The PDK used here is IHP SG13G2 with a modified .lib file: the timing, capacitance and power values were changed, while the .lef, .gds and wire RC files are unchanged. All results below are for the modified .lib, and differ from what the original PDK gives.

File: config.mk
export PLATFORM = ihp-sg13g2
export DESIGN_NAME = uart_rx_buffered_flat
export DESIGN_NICKNAME = d
export VERILOG_FILES = /design/src/rtl/uart_rx_buffered_pkg.sv /design/src/rtl/uart_rx_buffered_if.sv /design/src/rtl/sync_fifo.sv /design/src/rtl/uart_rx_buffered.sv /design/src/flat_wrapper.sv
export SDC_FILE = /design/constraint.sdc
export NUM_CORES = 1
export LEC_CHECK = 0
export BUFFER_PORTS_ARGS = -buffer_cell sg13g2_buf_2
export CAP_MARGIN = 15
export CELL_PAD_IN_SITES_DETAIL_PLACEMENT = 1
export CELL_PAD_IN_SITES_GLOBAL_PLACEMENT = 1
export CORE_MARGIN = 18
export CORE_UTILIZATION = 40
export DETAILED_ROUTE_END_ITERATION = 16
export LIB_FILES = /design/modified/sg13g2_stdcell_typ_1p20V_25C.lib
export PLACE_DENSITY = 0.66
export SYNTH_ARGS = -nofsm -noshare
export SYNTH_HDL_FRONTEND = slang
export SYNTH_HIERARCHICAL = 1
export SYNTH_SLANG_ARGS = --single-unit
export TNS_END_PERCENT = 1
File: constraint.sdc
create_clock -name clk -period 2 [get_ports clk]
set_clock_uncertainty 0.05 [all_clocks]
set_input_delay 0.3 -clock clk [delete_from_list [all_inputs] [get_ports clk]]
set_output_delay 0.3 -clock clk [all_outputs]
set_load 0.05 [all_outputs]
File: src/rtl/uart_rx_buffered_pkg.sv
// Shared 8N1 UART definitions: frame shape, receiver FSM states and baud helper.
package uart_rx_buffered_pkg;

  localparam int unsigned DataBits = 8;
  localparam int unsigned StopBits = 1;

  typedef enum logic [2:0] {
    StIdle,
    StStart,
    StData,
    StStop,
    StBreak
  } rx_state_e;

  // Clock cycles per bit; shared with the transmitter so both ends agree.
  function automatic int unsigned bit_ticks(input int unsigned clk_freq,
                                            input int unsigned baud_rate);
    return clk_freq / baud_rate;
  endfunction

endpackage

File: src/rtl/uart_rx_buffered_if.sv
// Byte stream handshake between the receiver FIFO and its consumer.
interface uart_rx_buffered_if;
  import uart_rx_buffered_pkg::*;

  logic [DataBits-1:0] data;
  logic                valid;
  logic                ready;

  modport master (output data, output valid, input ready);
  modport slave  (input data, input valid, output ready);

endinterface

File: src/rtl/sync_fifo.sv
// Synchronous first-word-fall-through FIFO; a push while full is taken only with a pop.
module sync_fifo #(
  parameter int unsigned WIDTH      = 8,
  parameter int unsigned DEPTH_LOG2 = 4
) (
  input  logic             clk,
  input  logic             rst,
  input  logic             push,
  input  logic [WIDTH-1:0] push_data,
  output logic             full,
  input  logic             pop,
  output logic [WIDTH-1:0] pop_data,
  output logic             empty
);

  localparam int unsigned Depth = 1 << DEPTH_LOG2;

  logic [WIDTH-1:0]      mem_q [Depth];
  logic [DEPTH_LOG2-1:0] wr_ptr_q;
  logic [DEPTH_LOG2-1:0] rd_ptr_q;
  logic [DEPTH_LOG2:0]   count_q;
  logic                  do_push;
  logic                  do_pop;

  // Status, handshake qualification and head-of-queue read.
  always_comb begin
    empty    = (count_q == '0);
    // count never exceeds Depth, so its MSB alone marks full
    full     = count_q[DEPTH_LOG2];
    do_pop   = pop && !empty;
    do_push  = push && (!full || do_pop);
    pop_data = empty ? '0 : mem_q[rd_ptr_q];
  end

  // Pointer and occupancy bookkeeping; pointers wrap naturally.
  always_ff @(posedge clk) begin
    if (rst) begin
      wr_ptr_q <= '0;
      rd_ptr_q <= '0;
      count_q  <= '0;
    end else begin
      if (do_push) wr_ptr_q <= wr_ptr_q + 1'b1;
      if (do_pop)  rd_ptr_q <= rd_ptr_q + 1'b1;
      if (do_push && !do_pop)      count_q <= count_q + 1'b1;
      else if (do_pop && !do_push) count_q <= count_q - 1'b1;
    end
  end

  // Storage array; contents need no reset since empty masks the output.
  always_ff @(posedge clk) begin
    if (do_push) mem_q[wr_ptr_q] <= push_data;
  end

endmodule

File: src/rtl/uart_rx_buffered.sv
// 8N1 UART receiver: input synchroniser, oversampling deframer FSM and byte FIFO.
module uart_rx_buffered
  import uart_rx_buffered_pkg::*;
#(
  parameter int unsigned CLK_FREQ        = 27_000_000,
  parameter int unsigned BAUD_RATE       = 115200,
  parameter int unsigned FIFO_DEPTH_LOG2 = 4
) (
  input  logic                 clk,
  input  logic                 rst,
  input  logic                 rx,
  input  logic                 clr_err,
  output logic                 overrun,
  output logic                 frame_err,
  uart_rx_buffered_if.master   bus
);

  localparam int unsigned BitTicks = bit_ticks(CLK_FREQ, BAUD_RATE);
  localparam int unsigned Half     = BitTicks / 2;
  localparam int unsigned CntW     = $clog2(BitTicks);
  localparam int unsigned IdxW     = $clog2(DataBits);

  localparam logic [CntW-1:0] BitLoad  = CntW'(BitTicks - 1);
  localparam logic [CntW-1:0] HalfLoad = CntW'(Half - 1);
  localparam logic [IdxW-1:0] LastIdx  = IdxW'(DataBits - 1);

  logic                sync1_q, sync2_q;
  rx_state_e           state_q, state_d;
  logic [CntW-1:0]     cnt_q, cnt_d;
  logic [IdxW-1:0]     idx_q, idx_d;
  logic [DataBits-1:0] shreg_q, shreg_d;
  logic                overrun_q, overrun_d;
  logic                frame_err_q, frame_err_d;
  logic                tick;
  logic                push;
  logic                ferr_set;
  logic                pop;
  logic                fifo_full;
  logic                fifo_empty;

  assign tick      = (cnt_q == '0);
  assign pop       = bus.valid && bus.ready;
  assign bus.valid = !fifo_empty;
  assign overrun   = overrun_q;
  assign frame_err = frame_err_q;

  // Deframer next-state: all sampling decisions are taken when the counter reads zero.
  always_comb begin
    state_d  = state_q;
    cnt_d    = tick ? cnt_q : cnt_q - 1'b1;
    idx_d    = idx_q;
    shreg_d  = shreg_q;
    push     = 1'b0;
    ferr_set = 1'b0;
    unique case (state_q)
      StIdle: begin
        if (!sync2_q) begin
          cnt_d   = HalfLoad;
          state_d = StStart;
        end
      end
      StStart: begin
        if (tick) begin
          if (!sync2_q) begin
            cnt_d   = BitLoad;
            idx_d   = '0;
            state_d = StData;
          end else begin
            state_d = StIdle;  // start bit did not hold: glitch
          end
        end
      end
      StData: begin
        if (tick) begin
          shreg_d[idx_q] = sync2_q;
          cnt_d          = BitLoad;
          if (idx_q == LastIdx) state_d = StStop;
          else                  idx_d   = idx_q + 1'b1;
        end
      end
      StStop: begin
        if (tick) begin
          if (sync2_q) begin
            push    = 1'b1;
            state_d = StIdle;
          end else begin
            ferr_set = 1'b1;
            state_d  = StBreak;
          end
        end
      end
      StBreak: begin
        // hold off until the line returns high so a break is not seen as a start
        if (sync2_q) state_d = StIdle;
      end
      default: state_d = StIdle;
    endcase
  end

  // Sticky error flags; a new event wins over a clear in the same cycle.
  always_comb begin
    overrun_d   = (push && fifo_full && !pop) || (overrun_q && !clr_err);
    frame_err_d = ferr_set || (frame_err_q && !clr_err);
  end

  // Synchroniser, FSM and flag registers.
  always_ff @(posedge clk) begin
    if (rst) begin
      sync1_q     <= 1'b1;
      sync2_q     <= 1'b1;
      state_q     <= StIdle;
      cnt_q       <= '0;
      idx_q       <= '0;
      shreg_q     <= '0;
      overrun_q   <= 1'b0;
      frame_err_q <= 1'b0;
    end else begin
      sync1_q     <= rx;
      sync2_q     <= sync1_q;
      state_q     <= state_d;
      cnt_q       <= cnt_d;
      idx_q       <= idx_d;
      shreg_q     <= shreg_d;
      overrun_q   <= overrun_d;
      frame_err_q <= frame_err_d;
    end
  end

  sync_fifo #(
    .WIDTH      (DataBits),
    .DEPTH_LOG2 (FIFO_DEPTH_LOG2)
  ) u_fifo (
    .clk       (clk),
    .rst       (rst),
    .push      (push),
    .push_data (shreg_d),
    .full      (fifo_full),
    .pop       (pop),
    .pop_data  (bus.data),
    .empty     (fifo_empty)
  );

endmodule
File: src/flat_wrapper.sv
// flat-port wrapper written by rule: the top's interface ports become plain ports
module uart_rx_buffered_flat import uart_rx_buffered_pkg::*;
#(
  parameter int unsigned CLK_FREQ        = 27_000_000,
  parameter int unsigned BAUD_RATE       = 115200,
  parameter int unsigned FIFO_DEPTH_LOG2 = 4
)
  (clk, rst, rx, clr_err, overrun, frame_err, bus_data, bus_valid, bus_ready);
  uart_rx_buffered_if bus_i ();
  input  logic clk;
  input  logic rst;
  input  logic rx;
  input  logic clr_err;
  output logic overrun;
  output logic frame_err;
  output wire logic [$bits(bus_i.data)-1:0] bus_data;
  output wire logic [$bits(bus_i.valid)-1:0] bus_valid;
  input wire logic [$bits(bus_i.ready)-1:0] bus_ready;
  assign bus_data = bus_i.data;
  assign bus_valid = bus_i.valid;
  assign bus_i.ready = bus_ready;
  uart_rx_buffered #(.CLK_FREQ(CLK_FREQ), .BAUD_RATE(BAUD_RATE), .FIFO_DEPTH_LOG2(FIFO_DEPTH_LOG2)) u_core (.clk(clk), .rst(rst), .rx(rx), .clr_err(clr_err), .overrun(overrun), .frame_err(frame_err), .bus(bus_i));
endmodule
File: ihp-sg13g2_excerpts/config.mk
# Excerpt of ihp-sg13g2/config.mk
# A value set with ?= is a default, which the design's own settings replace.
export DONT_USE_CELLS += \
sg13g2_lgcp_1 \
sg13g2_sighold \
sg13g2_slgcp_1 \
sg13g2_dfrbp_2
export IO_PLACER_V ?= Metal2
export IO_PLACER_H ?= Metal3
export CORE_MARGIN ?= 17.5
export PLACE_DENSITY ?= 0.65
export MIN_ROUTING_LAYER    ?= Metal2
export MAX_ROUTING_LAYER    ?= Metal5
File: ihp-sg13g2_excerpts/tech.lef
# Excerpt of ihp-sg13g2/lef/sg13g2_tech.lef
LAYER Metal2
  TYPE ROUTING ;
  DIRECTION VERTICAL ;
  PITCH 0.48 ;
  WIDTH 0.20 ;
END Metal2
LAYER Metal3
  TYPE ROUTING ;
  DIRECTION HORIZONTAL ;
  PITCH 0.42 ;
  WIDTH 0.20 ;
END Metal3
LAYER Metal4
  TYPE ROUTING ;
  DIRECTION VERTICAL ;
  PITCH 0.48 ;
  WIDTH 0.20 ;
END Metal4
LAYER Metal5
  TYPE ROUTING ;
  DIRECTION HORIZONTAL ;
  PITCH 0.42 ;
  WIDTH 0.20 ;
END Metal5
# Excerpt of ihp-sg13g2/lef/sg13g2_stdcell.lef
SITE CoreSite
  CLASS CORE ;
  SIZE 0.48 BY 3.78 ;
END CoreSite
File: ihp-sg13g2_excerpts/setRC.tcl
# Excerpt of ihp-sg13g2/setRC.tcl
# kohm/um and pF/um, for estimates until the routed wires are extracted.
set_layer_rc -layer Metal2 -resistance 2.53519E-03 -capacitance 1.69121E-04
set_layer_rc -layer Metal3 -resistance 1.54329E-03 -capacitance 1.82832E-04
set_layer_rc -layer Metal4 -resistance 6.31424E-04 -capacitance 1.66454E-04
set_layer_rc -layer Metal5 -resistance 6.84051E-04 -capacitance 8.57431E-05
set_wire_rc -signal -resistance 2.07259E-03 -capacitance 1.73072E-04
set_wire_rc -clock -resistance 2.48603E-03 -capacitance 1.44812E-04
File: ihp-sg13g2_excerpts/modified/cells.lib
/* modified .lib: these are not the original PDK's values */
/* An excerpt, not the whole library; the values are the modified ones that the flow read. Cells:
   for some kinds of gate, the type with the most instances after synthesis of run 1. It also covers
   part of the worst setup path after layout of run 1. Delay tables are given for some arcs of that
   path, cut to the rows and columns near its slews and loads. Where several tables fit an arc's
   edges, the slowest sets its delay; tables that set no delay on this path are left out. The other
   tables are samples, cut to their first index points. Everything else is left out. */
/* /design/modified/sg13g2_stdcell_typ_1p20V_25C.lib (modified) */
library (sg13g2_stdcell_typ_1p20V_25C) {
  delay_model : table_lookup;
  capacitive_load_unit (1,pf);
  leakage_power_unit : "1pW";
  time_unit : "1ns";
  voltage_unit : "1V";
  nom_voltage : 1.2;
  power_lut_template (POWER_7x7ds1) {
    variable_1 : input_transition_time;
    variable_2 : total_output_net_capacitance;
  }
  lu_table_template (TIMING_DELAY_7x7ds1) {
    variable_1 : input_net_transition;
    variable_2 : total_output_net_capacitance;
  }
  power_lut_template (passive_POWER_7x1ds1) {
    variable_1 : input_transition_time;
  }
  cell (sg13g2_a21oi_1) {
    area : 9.072;
    cell_leakage_power : 59.528;
    pin (Y) {
      direction : "output";
      function : "!((A1*A2)+B1)";
      timing () {
        related_pin : "A1";
        timing_sense : negative_unate;
        timing_type : combinational;
        cell_rise (TIMING_DELAY_7x7ds1) {
          index_1 ("0.0186, 0.0966");
          index_2 ("0.001, 0.0234");
          values ( \
            "0.0417501, 0.159046", \
            "0.0646565, 0.187934" \
          );
        }
      }
    }
    pin (A1) {
      direction : "input";
      capacitance : 0.00358656;
    }
    pin (A2) {
      direction : "input";
      capacitance : 0.00362889;
    }
    pin (B1) {
      direction : "input";
      capacitance : 0.00342517;
    }
  }
  cell (sg13g2_and2_1) {
    area : 9.072;
    cell_leakage_power : 78.4377;
    pin (X) {
      direction : "output";
      function : "(A*B)";
      timing () {
        related_pin : "B";
        timing_sense : positive_unate;
        timing_type : combinational;
        cell_fall (TIMING_DELAY_7x7ds1) {
          index_1 ("0.0186, 0.0966");
          index_2 ("0.001, 0.0234, 0.039");
          values ( \
            "0.0682037, 0.130941, 0.16985", \
            "0.108076, 0.172069, 0.211138" \
          );
        }
      }
    }
    pin (A) {
      direction : "input";
      capacitance : 0.00315277;
    }
    pin (B) {
      direction : "input";
      capacitance : 0.00314479;
    }
  }
  cell (sg13g2_buf_2) {
    area : 9.072;
    pin (X) {
      direction : "output";
      function : "A";
      timing () {
        related_pin : "A";
        timing_sense : positive_unate;
        timing_type : combinational;
        cell_rise (TIMING_DELAY_7x7ds1) {
          index_1 ("0.0186, 0.0966");
          index_2 ("0.078, 0.1296, 0.216");
          values ( \
            "0.127475, 0.181439, 0.271736", \
            "0.15633, 0.210256, 0.300379" \
          );
        }
        cell_fall (TIMING_DELAY_7x7ds1) {
          index_1 ("0.0186, 0.0966");
          index_2 ("0.0468, 0.078");
          values ( \
            "0.091926, 0.11828", \
            "0.120112, 0.146529" \
          );
        }
      }
    }
    pin (A) {
      direction : "input";
      capacitance : 0.00309073;
    }
  }
  cell (sg13g2_buf_4) {
    area : 14.5152;
    cell_leakage_power : 219.28;
    pin (X) {
      direction : "output";
      function : "A";
      internal_power () {
        related_pin : "A";
        rise_power (POWER_7x7ds1) {
          index_1 ("0.0186, 0.0966");
          index_2 ("0.001, 0.0936");
          values ( \
            "0.0141714, 0.0155705", \
            "0.0139638, 0.0149395" \
          );
        }
      }
    }
    pin (A) {
      direction : "input";
      capacitance : 0.00436854;
    }
  }
  cell (sg13g2_buf_8) {
    area : 23.5872;
    pin (X) {
      direction : "output";
      function : "A";
      timing () {
        related_pin : "A";
        timing_sense : positive_unate;
        timing_type : combinational;
        cell_rise (TIMING_DELAY_7x7ds1) {
          index_1 ("0.0186, 0.0966, 0.174");
          index_2 ("0.001, 0.1872");
          values ( \
            "0.0419028, 0.0965332", \
            "0.0702589, 0.125771", \
            "0.088707, 0.145692" \
          );
        }
      }
    }
    pin (A) {
      direction : "input";
      capacitance : 0.0101076;
    }
  }
  cell (sg13g2_dfrbpq_1) {
    area : 48.9888;
    cell_leakage_power : 321.625;
    pin (Q) {
      direction : "output";
      function : "IQ";
      timing () {
        related_pin : "CLK";
        timing_sense : non_unate;
        timing_type : rising_edge;
        cell_rise (TIMING_DELAY_7x7ds1) {
          index_1 ("0.0186, 0.0966");
          index_2 ("0.039, 0.0648, 0.108");
          values ( \
            "0.222492, 0.282863, 0.383279", \
            "0.254633, 0.314703, 0.415184" \
          );
        }
      }
    }
    pin (CLK) {
      direction : "input";
      capacitance : 0.00371137;
      internal_power () {
        rise_power (passive_POWER_7x1ds1) {
          index_1 ("0.0186, 0.0966, 0.174");
          values ( \
            "0.0118201, 0.0114067, 0.011435" \
          );
        }
      }
    }
    pin (D) {
      direction : "input";
      capacitance : 0.00190229;
    }
    pin (RESET_B) {
      direction : "input";
      capacitance : 0.00681612;
    }
    ff (IQ,IQN) {
      clear : "RESET_B'";
      clocked_on : "CLK";
      next_state : "D";
    }
  }
  cell (sg13g2_inv_1) {
    area : 5.4432;
    cell_leakage_power : 27.0914;
    pin (Y) {
      direction : "output";
      function : "!(A)";
      timing () {
        related_pin : "A";
        timing_sense : negative_unate;
        timing_type : combinational;
        cell_rise (TIMING_DELAY_7x7ds1) {
          index_1 ("0.0186, 0.0966, 0.174");
          index_2 ("0.001, 0.0234, 0.039");
          values ( \
            "0.0166574, 0.0687665, 0.103791", \
            "0.0322651, 0.103177, 0.139597", \
            "0.040062, 0.130434, 0.171102" \
          );
        }
      }
    }
    pin (A) {
      direction : "input";
      capacitance : 0.00375636;
    }
  }
  cell (sg13g2_mux2_1) {
    area : 18.144;
    cell_leakage_power : 145.34;
    pin (X) {
      direction : "output";
      function : "(!S*A0)+(S*A1)";
      internal_power () {
        related_pin : "S";
        rise_power (POWER_7x7ds1) {
          index_1 ("0.0186, 0.0966");
          index_2 ("0.001, 0.0234");
          values ( \
            "0.00798756, 0.00832249", \
            "0.00790718, 0.00822512" \
          );
        }
      }
    }
    pin (A0) {
      direction : "input";
      capacitance : 0.00383716;
    }
    pin (A1) {
      direction : "input";
      capacitance : 0.00398076;
    }
    pin (S) {
      direction : "input";
      capacitance : 0.00696943;
    }
  }
  cell (sg13g2_mux4_1) {
    area : 38.1024;
    pin (X) {
      direction : "output";
      function : "(A0*(!S0*!S1))+(A1*(S0*!S1))+(A2*(!S0*S1))+(A3*(S0*S1))";
      timing () {
        related_pin : "A3";
        timing_sense : positive_unate;
        timing_type : combinational;
        cell_fall (TIMING_DELAY_7x7ds1) {
          index_1 ("0.0186, 0.0966");
          index_2 ("0.001, 0.0234");
          values ( \
            "0.176795, 0.260169", \
            "0.208295, 0.291523" \
          );
        }
      }
      timing () {
        related_pin : "S0";
        timing_sense : negative_unate;
        timing_type : combinational;
        when : "(A2 * !A3 * S1)";
        cell_fall (TIMING_DELAY_7x7ds1) {
          index_1 ("0.0966, 0.174");
          index_2 ("0.001, 0.0234");
          values ( \
            "0.241461, 0.324688", \
            "0.267476, 0.350612" \
          );
        }
      }
    }
    pin (A0) {
      direction : "input";
      capacitance : 0.00383971;
    }
    pin (A1) {
      direction : "input";
      capacitance : 0.00380844;
    }
    pin (A2) {
      direction : "input";
      capacitance : 0.00383785;
    }
    pin (A3) {
      direction : "input";
      capacitance : 0.00392308;
    }
    pin (S0) {
      direction : "input";
      capacitance : 0.0113833;
    }
    pin (S1) {
      direction : "input";
      capacitance : 0.00692491;
    }
  }
  cell (sg13g2_nand2_1) {
    area : 7.2576;
    cell_leakage_power : 47.1224;
    pin (Y) {
      direction : "output";
      function : "!(A*B)";
      timing () {
        related_pin : "A";
        timing_sense : negative_unate;
        timing_type : combinational;
        cell_rise (TIMING_DELAY_7x7ds1) {
          index_1 ("0.0186, 0.0966");
          index_2 ("0.001, 0.0234");
          values ( \
            "0.0209006, 0.0799115", \
            "0.0402092, 0.119152" \
          );
        }
      }
    }
    pin (A) {
      direction : "input";
      capacitance : 0.00392486;
    }
    pin (B) {
      direction : "input";
      capacitance : 0.00405024;
    }
  }
  cell (sg13g2_nor2_1) {
    area : 7.2576;
    cell_leakage_power : 38.974;
    pin (Y) {
      direction : "output";
      function : "!(A+B)";
      timing () {
        related_pin : "A";
        timing_sense : negative_unate;
        timing_type : combinational;
        cell_rise (TIMING_DELAY_7x7ds1) {
          index_1 ("0.0186, 0.0966, 0.174");
          index_2 ("0.001, 0.0234, 0.039");
          values ( \
            "0.0474011, 0.195396, 0.296846", \
            "0.07414, 0.230565, 0.332357", \
            "0.0886688, 0.261251, 0.364341" \
          );
        }
      }
    }
    pin (A) {
      direction : "input";
      capacitance : 0.003588;
    }
    pin (B) {
      direction : "input";
      capacitance : 0.00344449;
    }
  }
  cell (sg13g2_o21ai_1) {
    area : 9.072;
    cell_leakage_power : 96.2464;
    pin (Y) {
      direction : "output";
      function : "!((A1+A2)*B1)";
      timing () {
        related_pin : "A1";
        timing_sense : negative_unate;
        timing_type : combinational;
        cell_rise (TIMING_DELAY_7x7ds1) {
          index_1 ("0.0186, 0.0966");
          index_2 ("0.001, 0.0234, 0.039");
          values ( \
            "0.0768677, 0.257171, 0.380632", \
            "0.109651, 0.294437, 0.418223" \
          );
        }
      }
    }
    pin (A1) {
      direction : "input";
      capacitance : 0.00343898;
    }
    pin (A2) {
      direction : "input";
      capacitance : 0.00340741;
    }
    pin (B1) {
      direction : "input";
      capacitance : 0.00327382;
    }
  }
  cell (sg13g2_or2_1) {
    area : 9.072;
    cell_leakage_power : 91.916;
    pin (X) {
      direction : "output";
      function : "(A+B)";
      timing () {
        related_pin : "A";
        timing_sense : positive_unate;
        timing_type : combinational;
        cell_rise (TIMING_DELAY_7x7ds1) {
          index_1 ("0.0186, 0.0966, 0.174");
          index_2 ("0.001, 0.0234");
          values ( \
            "0.040584, 0.0880855", \
            "0.0673419, 0.11522", \
            "0.0845978, 0.133102" \
          );
        }
      }
    }
    pin (A) {
      direction : "input";
      capacitance : 0.00303656;
    }
    pin (B) {
      direction : "input";
      capacitance : 0.00282546;
    }
  }
  cell (sg13g2_tiehi) {
    area : 7.2576;
    cell_leakage_power : 25.5491;
    pin (L_HI) {
      direction : "output";
      function : "1";
    }
  }
  cell (sg13g2_xnor2_1) {
    area : 14.5152;
    cell_leakage_power : 87.6452;
    pin (Y) {
      direction : "output";
      function : "!(A^B)";
      timing () {
        related_pin : "A";
        timing_sense : non_unate;
        timing_type : combinational;
        cell_rise (TIMING_DELAY_7x7ds1) {
          index_1 ("0.0186, 0.0966");
          index_2 ("0.001, 0.0234, 0.039");
          values ( \
            "0.0538521, 0.184551, 0.273584", \
            "0.0811184, 0.216397, 0.30579" \
          );
        }
      }
    }
    pin (A) {
      direction : "input";
      capacitance : 0.00562179;
    }
    pin (B) {
      direction : "input";
      capacitance : 0.00508831;
    }
  }
}
(results with the modified .lib)
Use of the excerpt's cells after synthesis of run 1
Instances and area: dfrbpq_1 (number 171, area of all instances 8377.1 um^2); mux2_1 (number 117, area of all instances 2122.8 um^2); mux4_1 (number 40, area of all instances 1524.1 um^2); a21oi_1 (number 29, area of all instances 263.1 um^2); nor2_1 (number 27, area of all instances 196.0 um^2); o21ai_1 (number 22, area of all instances 199.6 um^2); nand2_1 (number 22, area of all instances 159.7 um^2); buf_4 (number 20, area of all instances 290.3 um^2); inv_1 (number 17, area of all instances 92.5 um^2); and2_1 (number 13, area of all instances 117.9 um^2); buf_2 (number 11, area of all instances 99.8 um^2); buf_8 (number 10, area of all instances 235.9 um^2); or2_1 (number 10, area of all instances 90.7 um^2); xnor2_1 (number 3, area of all instances 43.5 um^2); tiehi (number 2, area of all instances 14.5 um^2); other types (21) (number 140, area of all instances 1683.6 um^2); total (number 654, area of all instances 15511.2 um^2).

Slew, load and delay along the final worst setup path of run 1
Extracted parasitics: loads include the wires, and delays are computed at the effective capacitance, not at the whole load.

Path kind: register to output. Clock arrival at the launching flip-flop: 0.2805 ns.

Arcs: dfrbpq_1 (pins CLK -> Q, edges rise -> rise, wire delay to the input 0.0000 ns, input transition 0.0213 ns, fanout 4, load capacitance 0.0494 pF, arc delay 0.2466 ns); buf_8 (pins A -> X, edges rise -> rise, wire delay to the input 0.0017 ns, input transition 0.1720 ns, fanout 7, load capacitance 0.1048 pF, arc delay 0.1181 ns); buf_2 (pins A -> X, edges rise -> rise, wire delay to the input 0.0022 ns, input transition 0.0513 ns, fanout 6, load capacitance 0.1017 pF, arc delay 0.1629 ns); mux4_1 (pins S0 -> X, edges rise -> fall, wire delay to the input 0.0014 ns, input transition 0.1592 ns, fanout 1, load capacitance 0.0112 pF, arc delay 0.3004 ns); mux4_1 (pins A3 -> X, edges fall -> fall, wire delay to the input 0.0002 ns, input transition 0.0655 ns, fanout 1, load capacitance 0.0060 pF, arc delay 0.2144 ns); and2_1 (pins B -> X, edges fall -> fall, wire delay to the input 0.0001 ns, input transition 0.0549 ns, fanout 1, load capacitance 0.0045 pF, arc delay 0.0965 ns); buf_2 (pins A -> X, edges fall -> fall, wire delay to the input 0.0000 ns, input transition 0.0333 ns, fanout 1, load capacitance 0.0558 pF, arc delay 0.1041 ns).

Arrival: 1.5301 ns. Data required time: 1.6500 ns. Setup slack: 0.1199 ns.

(results with the modified .lib)
==> flow_metrics.env, run 1 <==
export IMPL_setup_worst_path_start_class="flip-flop"
export IMPL_cap_violations=0
export IMPL_yosysWarnings=5
export IMPL_path_class="reg -> out"
export IMPL_rows=51
export IMPL_hold_violations=0
export IMPL_fin_crit_sh_pct=94.01
export IMPL_synth_simple_area_share_pct=9.674
export IMPL_start_util_pct=40.98
export IMPL_route_metal3_wl_um=12150
export IMPL_metal2_usage_pct=18.24
export IMPL_crit_path_end_kind="output port"
export IMPL_grt_pass1_wl_um=43390
export IMPL_grt_pass1_vias=5991
export IMPL_drtPass1Iterations=4
export IMPL_dieArea_um2=54250
export IMPL_cts_root_buf="buf_8"
export IMPL_syn_area_per_cell_um2=23.72
export IMPL_area_delta_synth_final_pct=17.00
export IMPL_rsz0062_at_grt="false"
export IMPL_clock_sinks=171
export IMPL_io_pins=16
export IMPL_grt_total_usage_pct=7.061
export IMPL_finalMaxSlewViolations=0
export IMPL_synth_area_um2=15510
export IMPL_die_x_um=232.9
export IMPL_hold_path_class="in -> reg"
export IMPL_overflow=0
export IMPL_pwr_share_seq_pct=58.5
export IMPL_holdBufCountCts=0
export IMPL_synthMuxAreaShare_pct=25.57
export IMPL_cts_tree="done"
export IMPL_drv_fanout=1
export IMPL_leakagePower_nw=595.2
export IMPL_arrival_ns=1.53
export IMPL_use_metal4_pct=0
export IMPL_floorplan_die_height_um=232.9
export IMPL_wl_metal2_um=15950
export IMPL_violations="max-fanout violations"
export IMPL_slew_headroom_pct=77.53
export IMPL_numPortBuffers=15
export IMPL_nNetsFinal=897
export IMPL_tns_ns=0
export IMPL_synth_comb_area_leader="multiplexers"
export IMPL_layout_drive_gt1_share_pct=12.21
export IMPL_ys_ff_latch=171
export IMPL_pwr_share_comb_pct=4.5
export IMPL_routed_wl_um=28520
export IMPL_vias=5560
export IMPL_p_int_mw=7.059
export IMPL_status="finished with violations"
export IMPL_yosysSeqAreaShare_pct=54.01
export IMPL_use_metal3_pct=10.81
export IMPL_cts_htree_levels=5
export IMPL_post_route_drc_count=0
export IMPL_critPathMaxFanout=7
export IMPL_vias_per_cell=6.171
export IMPL_drt_iter0_markers=256
export IMPL_grt_max_degree=17
export IMPL_irDropWorstVdd_uv=5663
export IMPL_tightest_slew_ns=0.5635
export IMPL_antenna_found_initial=0
export IMPL_finalPower_mw=8.712
export IMPL_place_congestion=0.4754
export IMPL_period_needed_ns=1.880
export IMPL_p_sw_mw=1.652
export IMPL_wire_per_inst_um=31.65
export IMPL_fmax_ghz=0.5319
export IMPL_setup_viol=0
export IMPL_tapCellCount=0
export IMPL_grt_busiest_layer="Metal2"
export IMPL_syn_inst=654
export IMPL_cts_made_buffers=49
export IMPL_synthFlopType="dfrbpq_1"
export IMPL_wl_metal4_um=417
export IMPL_clkPwrFrac_pct=37.0
export IMPL_clkSlewWorstSetupHoldPaths_ns=0.02
export IMPL_switching_share_pct=18.96
export IMPL_ant_nets=0
export IMPL_synth_xor_xnor_area_share_pct=0.5615
export IMPL_yosysUniqueCellTypes=36
export IMPL_synth_compound_area_share_pct=4.058
export IMPL_required_ns=1.65
export IMPL_coreArea_um2=37850
export IMPL_powerDensity_nw_per_um2=480.0
export IMPL_clk_latency_ns=0.29
export IMPL_cts_path_max_buffers=3
export IMPL_hpwlAfterDp_um=20480
export IMPL_diodes=0
[metrics by stage]
| step | worst slack, ns | std cells | util [%] | hold slack [ns] | cell area [um^2] |
|---|---|---|---|---|---|
| final | 0.1199 | 901 | 47.95 | 0.09047 | 18150 |
| after global routing | 0.01892 | 901 | 47.95 | 0.06614 | 18150 |
| after CTS | 0.08895 | 899 | 47.89 | 0.07423 | 18130 |
| after detailed placement | 0.09315 | 839 | 43.76 | 0.1758 | 16560 |
| after global placement | 0.1534 | 839 | 43.76 | 0.1718 | 16560 |
| after floorplan | 0.2749 | 823 | - | 0.1682 | 16740 |
[worst paths after layout]
kind	from	endpoint	slack (ns)	depth (start not counted)
worst min-delay path	rx	u_core/sync1_q$_SDFF_PP1_	0.09	2
worst max-delay path	flip-flop	bus_data[3]	0.12	6
worst max register to register	u_core/cnt_q[0]$_SDFF_PP0_	u_core/u_fifo/mem_q[7][2]$_DFFE_PP_	0.16	7
worst min register to register	u_core/sync1_q$_SDFF_PP1_	u_core/sync2_q$_SDFF_PP1_	0.18	1
[cell usage after synthesis, drive strengths merged, types with 5 or more instances]
cell	count	area share [%]
nand2b	10	0.58
nand3	10	0.58
a21o	6	0.49
nand4	14	0.98
or2	10	0.58
inv	17	0.60
mux2	133	16
a21oi	29	1.7
dfrbpq	171	54
buf	55	4.7
or3	5	0.41
dlygate4sd2	8	0.75
mux4	40	9.8
nor2b	14	0.84
nor2	27	1.3
nand2	22	1.0
and2	13	0.76
nor4	6	0.63
nor3	20	1.4
o21ai	22	1.3
[cell type report]
class / count / area [um^2]
fill: 2351 / 19700
sequential: 171 / 8377
inverter: 17 / 92.53
multi-input combinational: 401 / 6189
timing repair buffer: 81 / 684.0
tie: 171 / 1241
clock buffer: 49 / 1504
clock inverter: 11 / 59.88
[placed cells by master (no fill, tap or decap), types with 5 or more instances in the layout]
cell	Yosys	routed
dfrbpq_1	171	171
tiehi	2	171
mux2_1	117	117
buf_1	14	47
mux4_1	40	40
buf_8	10	35
buf_2	11	31
a21oi_1	29	29
inv_1	17	28
nor2_1	27	27
nand2_1	22	22
o21ai_1	22	22
buf_16	0	16
nor3_1	16	16
mux2_2	16	16
nand4_1	14	14
nor2b_1	13	13
and2_1	13	13
nand3_1	10	10
or2_1	10	10
nand2b_1	10	9
a21o_1	6	6
or3_1	5	5
[state kept, by name (all words and copies together) (netlist names), named ones only]
register                flops
u_core/u_fifo/rd_ptr_q      4
u_core/sync2_q              1
u_core/idx_q                3
u_core/sync1_q              1
u_core/shreg_q              8
u_core/u_fifo/count_q       5
u_core/overrun              1
u_core/frame_err            1
u_core/u_fifo/mem_q       128
u_core/cnt_q                8
u_core/state_q              3
u_core/u_fifo/wr_ptr_q      4
[power groups by stage]
stage               clock network (mW)  registers, mW  logic, mW
finish                            3.23           5.09      0.394
floorplan                            0           5.11      0.319
global route                      3.41           5.10      0.440
global placement                     0           5.12      0.382
detailed placement                   0           5.13      0.393
CTS                               3.26           5.09      0.393
[timing repair]
| action | in CTS | in global routing |
|---|---|---|
| setup buffers | 0 | 2 |
| resized for setup | 0 | 2 |
| endpoints found under the setup margin | 0 | 22 |
[metal layers]
layer / vias up / part of all wire, %
Metal1: 2838 / -
Metal2: 2621 / 56
Metal3: 101 / 43
Metal4: 0 / 1.5
Metal5: - / 0
[logic make-up after synthesis]
group,count (synthesis)
multiplexers,173
other,2
buffers and inverters,80
AND/OR/NAND/NOR,158
flip-flops,171
AO/OA/AOI/OAI,64
XOR/XNOR,6
[critical path: stages, from the launching register on]
cell	delay, ns
dfrbpq_1	0.25
buf_8	0.12
buf_2	0.16
mux4_1	0.30
mux4_1	0.21
and2_1	0.10
buf_2	0.10
(Power assumes the default switching activity.)
==> inputs of run 2 (changes only) <==
--- a/config.mk
+++ b/config.mk
@@ -13,9 +13,8 @@
 export CORE_UTILIZATION = 40
 export DETAILED_ROUTE_END_ITERATION = 16
 export LIB_FILES = /design/modified/sg13g2_stdcell_typ_1p20V_25C.lib
-export PLACE_DENSITY = 0.66
+export PLACE_DENSITY = 0.67
 export SYNTH_ARGS = -nofsm -noshare
 export SYNTH_HDL_FRONTEND = slang
-export SYNTH_HIERARCHICAL = 1
 export SYNTH_SLANG_ARGS = --single-unit
 export TNS_END_PERCENT = 1
(results with the modified .lib)
==> flow_metrics.env, run 2 <==
export IMPL_nNetsFinal=1010
export IMPL_synth_most_common_cell="dfrbpq_1"
export IMPL_yosysUniqueCellTypes=35
export IMPL_tapCellCount=0
export IMPL_clock_sinks=171
export IMPL_critPathMaxFanout=8
export IMPL_synthFlopType="dfrbpq_1"
export IMPL_start_util_pct=40.51
export IMPL_path_class="reg -> reg"
export IMPL_ys_ff_latch=171
export IMPL_arrival_ns=2.04
export IMPL_leakagePower_nw=571.9
export IMPL_antenna_found_initial=0
export IMPL_drv_fanout=1
export IMPL_dieArea_um2=53160
export IMPL_tightest_slew_ns=0.7951
export IMPL_final_common_cell="tiehi"
export IMPL_hold_path_class="in -> reg"
export IMPL_floorplan_die_height_um=230.6
export IMPL_drt_iter0_markers=251
export IMPL_setup_viol=0
export IMPL_vias_per_cell=6.006
export IMPL_top_regs="u_core.u_fifo.mem_q: 128 flops, u_core.cnt_q: 8 flops, u_core.shreg_q: 8 flops"
export IMPL_overflow=0
export IMPL_irDropWorstVdd_uv=7729
export IMPL_layout_cells_most_common_list="171 x tiehi, 170 x dfrbpq_1, 106 x nand2_1"
export IMPL_drtPass1Iterations=4
export IMPL_cts_root_buf="buf_8"
export IMPL_wire_per_inst_um=30.72
export IMPL_violations="max-fanout violations"
export IMPL_clkSlewWorstSetupHoldPaths_ns=0.02
export IMPL_fmax_ghz=0.5182
export IMPL_syn_area_per_cell_um2=20.00
export IMPL_grt_total_usage_pct=7.846
export IMPL_wl_metal4_um=680
export IMPL_largest_reg_flops=128
export IMPL_crit_path_end_kind="flip-flop"
export IMPL_hold_violations=0
export IMPL_route_metal3_wl_um=14050
export IMPL_reg2reg_from="u_core.cnt_q[0]$_SDFF_PP0_"
export IMPL_status="finished with violations"
export IMPL_finalMaxSlewViolations=0
export IMPL_post_route_util_pct=48.75
export IMPL_place_congestion=0.4579
export IMPL_whs_ns=0.09078
export IMPL_routed_wl_um=31150
export IMPL_yosysWarnings=1
export IMPL_clk_latency_ns=0.29
export IMPL_area_delta_synth_final_pct=20.34
export IMPL_setup_worst_path_start_class="flip-flop"
export IMPL_wl_metal2_um=16410
export IMPL_cts_htree_levels=5
export IMPL_diodes=0
export IMPL_synth_area_leader_cell="dfrbpq_1"
export IMPL_io_pins=16
export IMPL_grt_pass1_wl_um=47760
export IMPL_cap_violations=0
export IMPL_worstSetupStartpoint="u_core.cnt_q[0]$_SDFF_PP0_"
export IMPL_rows=51
export IMPL_synth_top_area_share_pct=55.32
export IMPL_r2r_end="u_core.u_fifo.mem_q[12][3]$_DFFE_PP_"
export IMPL_period_needed_ns=1.930
export IMPL_cp_endpoint="u_core.u_fifo.mem_q[12][3]$_DFFE_PP_"
export IMPL_reg2reg_depth=6
export IMPL_synth_area_um2=15140
export IMPL_syn_inst=757
export IMPL_cts_path_max_buffers=3
export IMPL_numPortBuffers=15
export IMPL_min_from="rx"
export IMPL_grt_pass1_vias=6609
export IMPL_ant_nets=0
export IMPL_post_route_drc_count=0
export IMPL_powerDensity_nw_per_um2=517.0
export IMPL_layout_drive_gt1_share_pct=9.961
export IMPL_synth_common_cells="171 x dfrbpq_1, 106 x nand2_1, 102 x o21ai_1"
export IMPL_die_x_um=230.6
export IMPL_coreArea_um2=37380
export IMPL_rrSetupSlack_ns=0.07
export IMPL_rsz0062_at_grt="true"
export IMPL_largest_register="u_core.u_fifo.mem_q"
export IMPL_cts_made_buffers=49
export IMPL_fin_crit_sh_pct=96.48
export IMPL_netlist_top_cells_area="dfrbpq_1 55%, mux4_1 9.8%, o21ai_1 6.1%, mux2_1 5.5%, nand2_1 5.1%"
export IMPL_hold_depth=2
export IMPL_vias=6090
export IMPL_hpwlAfterDp_um=22320
export IMPL_grt_max_degree=17
export IMPL_required_ns=2.11
export IMPL_slew_headroom_pct=68.29
export IMPL_cts_tree="done"
export IMPL_yosysSeqAreaShare_pct=55.32
==> run 2: cell types whose count changed in the layout (fill, tap and decap cells not counted), moves of 6 or more <==
cell,before,now
buf_1,47,61
buf_2,31,24
mux2_1,117,46
mux2_2,16,0
nand2_1,22,106
nand2_2,0,9
nand4_1,14,20
nor2_1,27,42
o21ai_1,22,102
or2_1,10,3
==> run 2: worst max-delay path: stages (launching register included) <==
cell and delay [ns]:
dfrbpq_1 0.19, nor4_2 0.27, nand2_1 0.22, nor3_1 0.43, mux2_1 0.35, buf_1 0.15
o21ai_1 0.14
==> run 2: cell families after synthesis <==
family	after synthesis	synth area share, %
simple gates	269	15.89
flops	171	55.32
compound gates	136	8.339
mux	85	15.32
buf+inv	84	4.026
xor+xnor	11	1.054
other cells	1	0.04793
==> run 2: metal layers <==
| layer | GRT usage, % | part of all wire, % | vias to the layer above |
|---|---|---|---|
| Metal2 | 19.24 | 53 | 2824 |
| Metal3 | 12.82 | 45 | 78 |
| Metal5 | 0 | 0.039 | - |
| Metal1 | - | - | 3182 |
| Metal4 | 0 | 2.2 | 6 |
==> run 2: how the worst min path moves through the flow <==
stage | end | slack [ns]
final | u_core.sync1_q$_SDFF_PP1_ | 0.09
after global routing | u_core.sync1_q$_SDFF_PP1_ | 0.07
after CTS | u_core.sync1_q$_SDFF_PP1_ | 0.08
after detailed placement | u_core.sync2_q$_SDFF_PP1_ | 0.18
after global placement | u_core.sync2_q$_SDFF_PP1_ | 0.18
after floorplan | u_core.sync2_q$_SDFF_PP1_ | 0.17
==> run 2: power breakdown <==
part           switching, mW  internal (mW)
sequential             0.111           5.09
combinational          0.602          0.365
clock                   1.36           1.89
total                   2.07           7.35
==> run 2: metrics by stage <==
stage | total power, mW | worst slack (ns) | cell area, um^2 | cells | setup TNS (ns)
final | 9.422 | 0.07034 | 18220 | 1014 | 0
after global routing | 9.715 | -0.01817 | 18220 | 1014 | -0.06851
after CTS | 9.442 | 0.02677 | 18200 | 1012 | 0
after detailed placement | 6.184 | 0.1358 | 16630 | 952 | 0
after global placement | 6.173 | 0.1774 | 16630 | 952 | 0
after floorplan | 5.923 | 0.3096 | 16380 | 927 | 0
==> run 2: final cells by class <==
| cell class | count | area (um^2) |
|---|---|---|
| clock buffers | 49 | 1504 |
| clock inverters | 11 | 59.88 |
| fillers | 2415 | 19160 |
| inverters | 20 | 108.9 |
| multi-input cells | 501 | 6156 |
| flip-flops and latches | 171 | 8379 |
| tie cells | 171 | 1241 |
| repair buffers | 91 | 774.7 |
==> run 2: repair_timing <==
item	CTS	global route
hold buffers	0	0
gates resized for setup	0	2
setup buffers	0	2
setup endpoints to repair	0	15
==> inputs of run 3 (changes only) <==
==> constraint.sdc (replaced) <==
create_clock -name clk -period 2 [get_ports clk]
set_clock_uncertainty 0.05 [all_clocks]
set_input_delay 0.3 -clock clk [delete_from_list [all_inputs] [get_ports clk]]
set_output_delay 0.3 -clock clk [all_outputs]
set_load 0.005 [all_outputs]
(results with the modified .lib)
==> flow_metrics.env, run 3 (same netlist as run 2, synthesis figures left out) <==
export IMPL_fmax_ghz=0.5435
export IMPL_top_regs="u_core.u_fifo.mem_q: 128 flops, u_core.cnt_q: 8 flops, u_core.shreg_q: 8 flops"
export IMPL_antenna_found_initial=0
export IMPL_use_metal3_pct=12.26
export IMPL_cts_tree="done"
export IMPL_grt_total_usage_pct=7.803
export IMPL_rsz0062_at_grt="false"
export IMPL_powerDensity_nw_per_um2=515.8
export IMPL_wire_per_inst_um=30.79
export IMPL_holdBufCountCts=0
export IMPL_final_cells=1011
export IMPL_clk_latency_ns=0.29
export IMPL_drv_fanout=1
export IMPL_fin_crit_sh_pct=91.99
export IMPL_clock_sinks=171
export IMPL_routed_wl_um=31120
export IMPL_min_from="rx"
export IMPL_io_pins=16
export IMPL_fill_cells=2393
export IMPL_grt_busiest_layer="Metal2"
export IMPL_diodes=0
export IMPL_tapCellCount=0
export IMPL_cts_htree_levels=5
export IMPL_area_delta_synth_final_pct=20.12
export IMPL_finalMaxSlewViolations=0
export IMPL_use_metal4_pct=0
export IMPL_post_place_cells=951
export IMPL_hold_path_class="in -> reg"
export IMPL_finalPower_mw=9.383
export IMPL_tightest_slew_ns=0.7954
export IMPL_hold_violations=0
export IMPL_vias=6051
export IMPL_leakagePower_nw=576.1
export IMPL_grt_pass1_wl_um=47350
export IMPL_wl_metal4_um=331
export IMPL_grt_max_degree=17
export IMPL_wl_metal2_um=17130
export IMPL_overflow=0
export IMPL_crit_path_end_kind="output port"
export IMPL_place_congestion=0.4597
export IMPL_vias_per_cell=5.985
export IMPL_floorplan_die_height_um=230.6
export IMPL_period_needed_ns=1.840
export IMPL_start_util_pct=40.51
export IMPL_layout_cells_most_common_list="171 x dfrbpq_1, 171 x tiehi, 106 x nand2_1"
export IMPL_drtPass1Iterations=4
export IMPL_die_x_um=230.6
export IMPL_setup_worst_path_start_class="flip-flop"
export IMPL_numPortBuffers=15
export IMPL_hpwlAfterDp_um=22460
export IMPL_layout_drive_gt1_share_pct=10.09
export IMPL_setup_viol=0
export IMPL_ant_nets=0
export IMPL_critPathMaxFanout=8
export IMPL_nNetsFinal=1007
export IMPL_largest_reg_flops=128
export IMPL_dieArea_um2=53160
export IMPL_tns_ns=0
export IMPL_violations="max-fanout violations"
export IMPL_grt_pass1_vias=6546
export IMPL_arrival_ns=1.49
export IMPL_cts_made_buffers=49
export IMPL_path_class="reg -> out"
export IMPL_whs_ns=0.08916
export IMPL_clkSlewWorstSetupHoldPaths_ns=0.02
export IMPL_post_route_drc_count=0
export IMPL_largest_register="u_core.u_fifo.mem_q"
export IMPL_cap_violations=0
export IMPL_cts_path_max_buffers=3
export IMPL_reg2reg_from="u_core.cnt_q[0]$_SDFF_PP0_"
export IMPL_metal2_usage_pct=19.76
export IMPL_route_metal3_wl_um=13660
export IMPL_required_ns=1.65
export IMPL_postCtsSetupBuffers=0
export IMPL_slew_headroom_pct=68.28
export IMPL_status="finished with violations"
export IMPL_coreArea_um2=37380
export IMPL_drt_iter0_markers=212
export IMPL_cts_root_buf="buf_8"
export IMPL_irDropWorstVdd_uv=7573
export IMPL_rows=51
-- run 3: worst paths after layout --
check	end	slack, ns	cells past startpoint
worst max-delay path	bus_data[7]	0.16	6
worst min-delay path	u_core.sync1_q$_SDFF_PP1_	0.09	2
worst max register to register	u_core.u_fifo.mem_q[0][3]$_DFFE_PP_	0.17	6
worst min register to register	u_core.u_fifo.mem_q[13][1]$_DFFE_PP_	0.21	2
-- run 3: power breakdown --
| group | switching, mW | internal, mW |
|---|---|---|
| combinational | 0.578 | 0.363 |
| sequential | 0.103 | 5.09 |
| clock | 1.35 | 1.89 |
| total | 2.04 | 7.35 |
-- run 3: cell type report --
type                    instances  area (um^2)  share of cell area (%)
inverters                      20        108.9                  0.5985
flip-flops and latches        171         8377                   46.05
repair buffers                 88        742.1                   4.080
tie cells                     171         1241                   6.823
clock inverters                11        59.88                  0.3292
clock buffers                  49         1504                   8.269
multi-input cells             501         6156                   33.85
-- run 3: repair_timing --
action | CTS | global route
gates resized for setup | 0 | 1
endpoints found under the hold margin | 0 | 0
setup endpoints to repair | 0 | 1
-- run 3: metal layers --
layer / vias up / share of wire (%)
Metal3: 65 / 44
Metal5: - / 0
Metal2: 2801 / 55
Metal4: 0 / 1.1
Metal1: 3185 / -
-- run 3: per-stage QoR --
| stage | area [um^2] | util [%] | worst slack (ns) |
|---|---|---|---|
| after floorplan | 16380 | - | 0.4368 |
| after global placement | 16620 | 44.45 | 0.1626 |
| after detailed placement | 16620 | 44.45 | 0.1526 |
| after CTS | 18180 | 48.64 | 0.1259 |
| after global routing | 18190 | 48.66 | 0.0007898 |
| final | 18190 | 48.66 | 0.1602 |
-- run 3: worst max-delay path, stage by stage (launching register included) --
cell and delay (ns):
dfrbpq_1 0.24, buf_4 0.18, buf_1 0.14, mux4_1 0.26, mux4_1 0.20, and2_1 0.12
buf_2 0.07
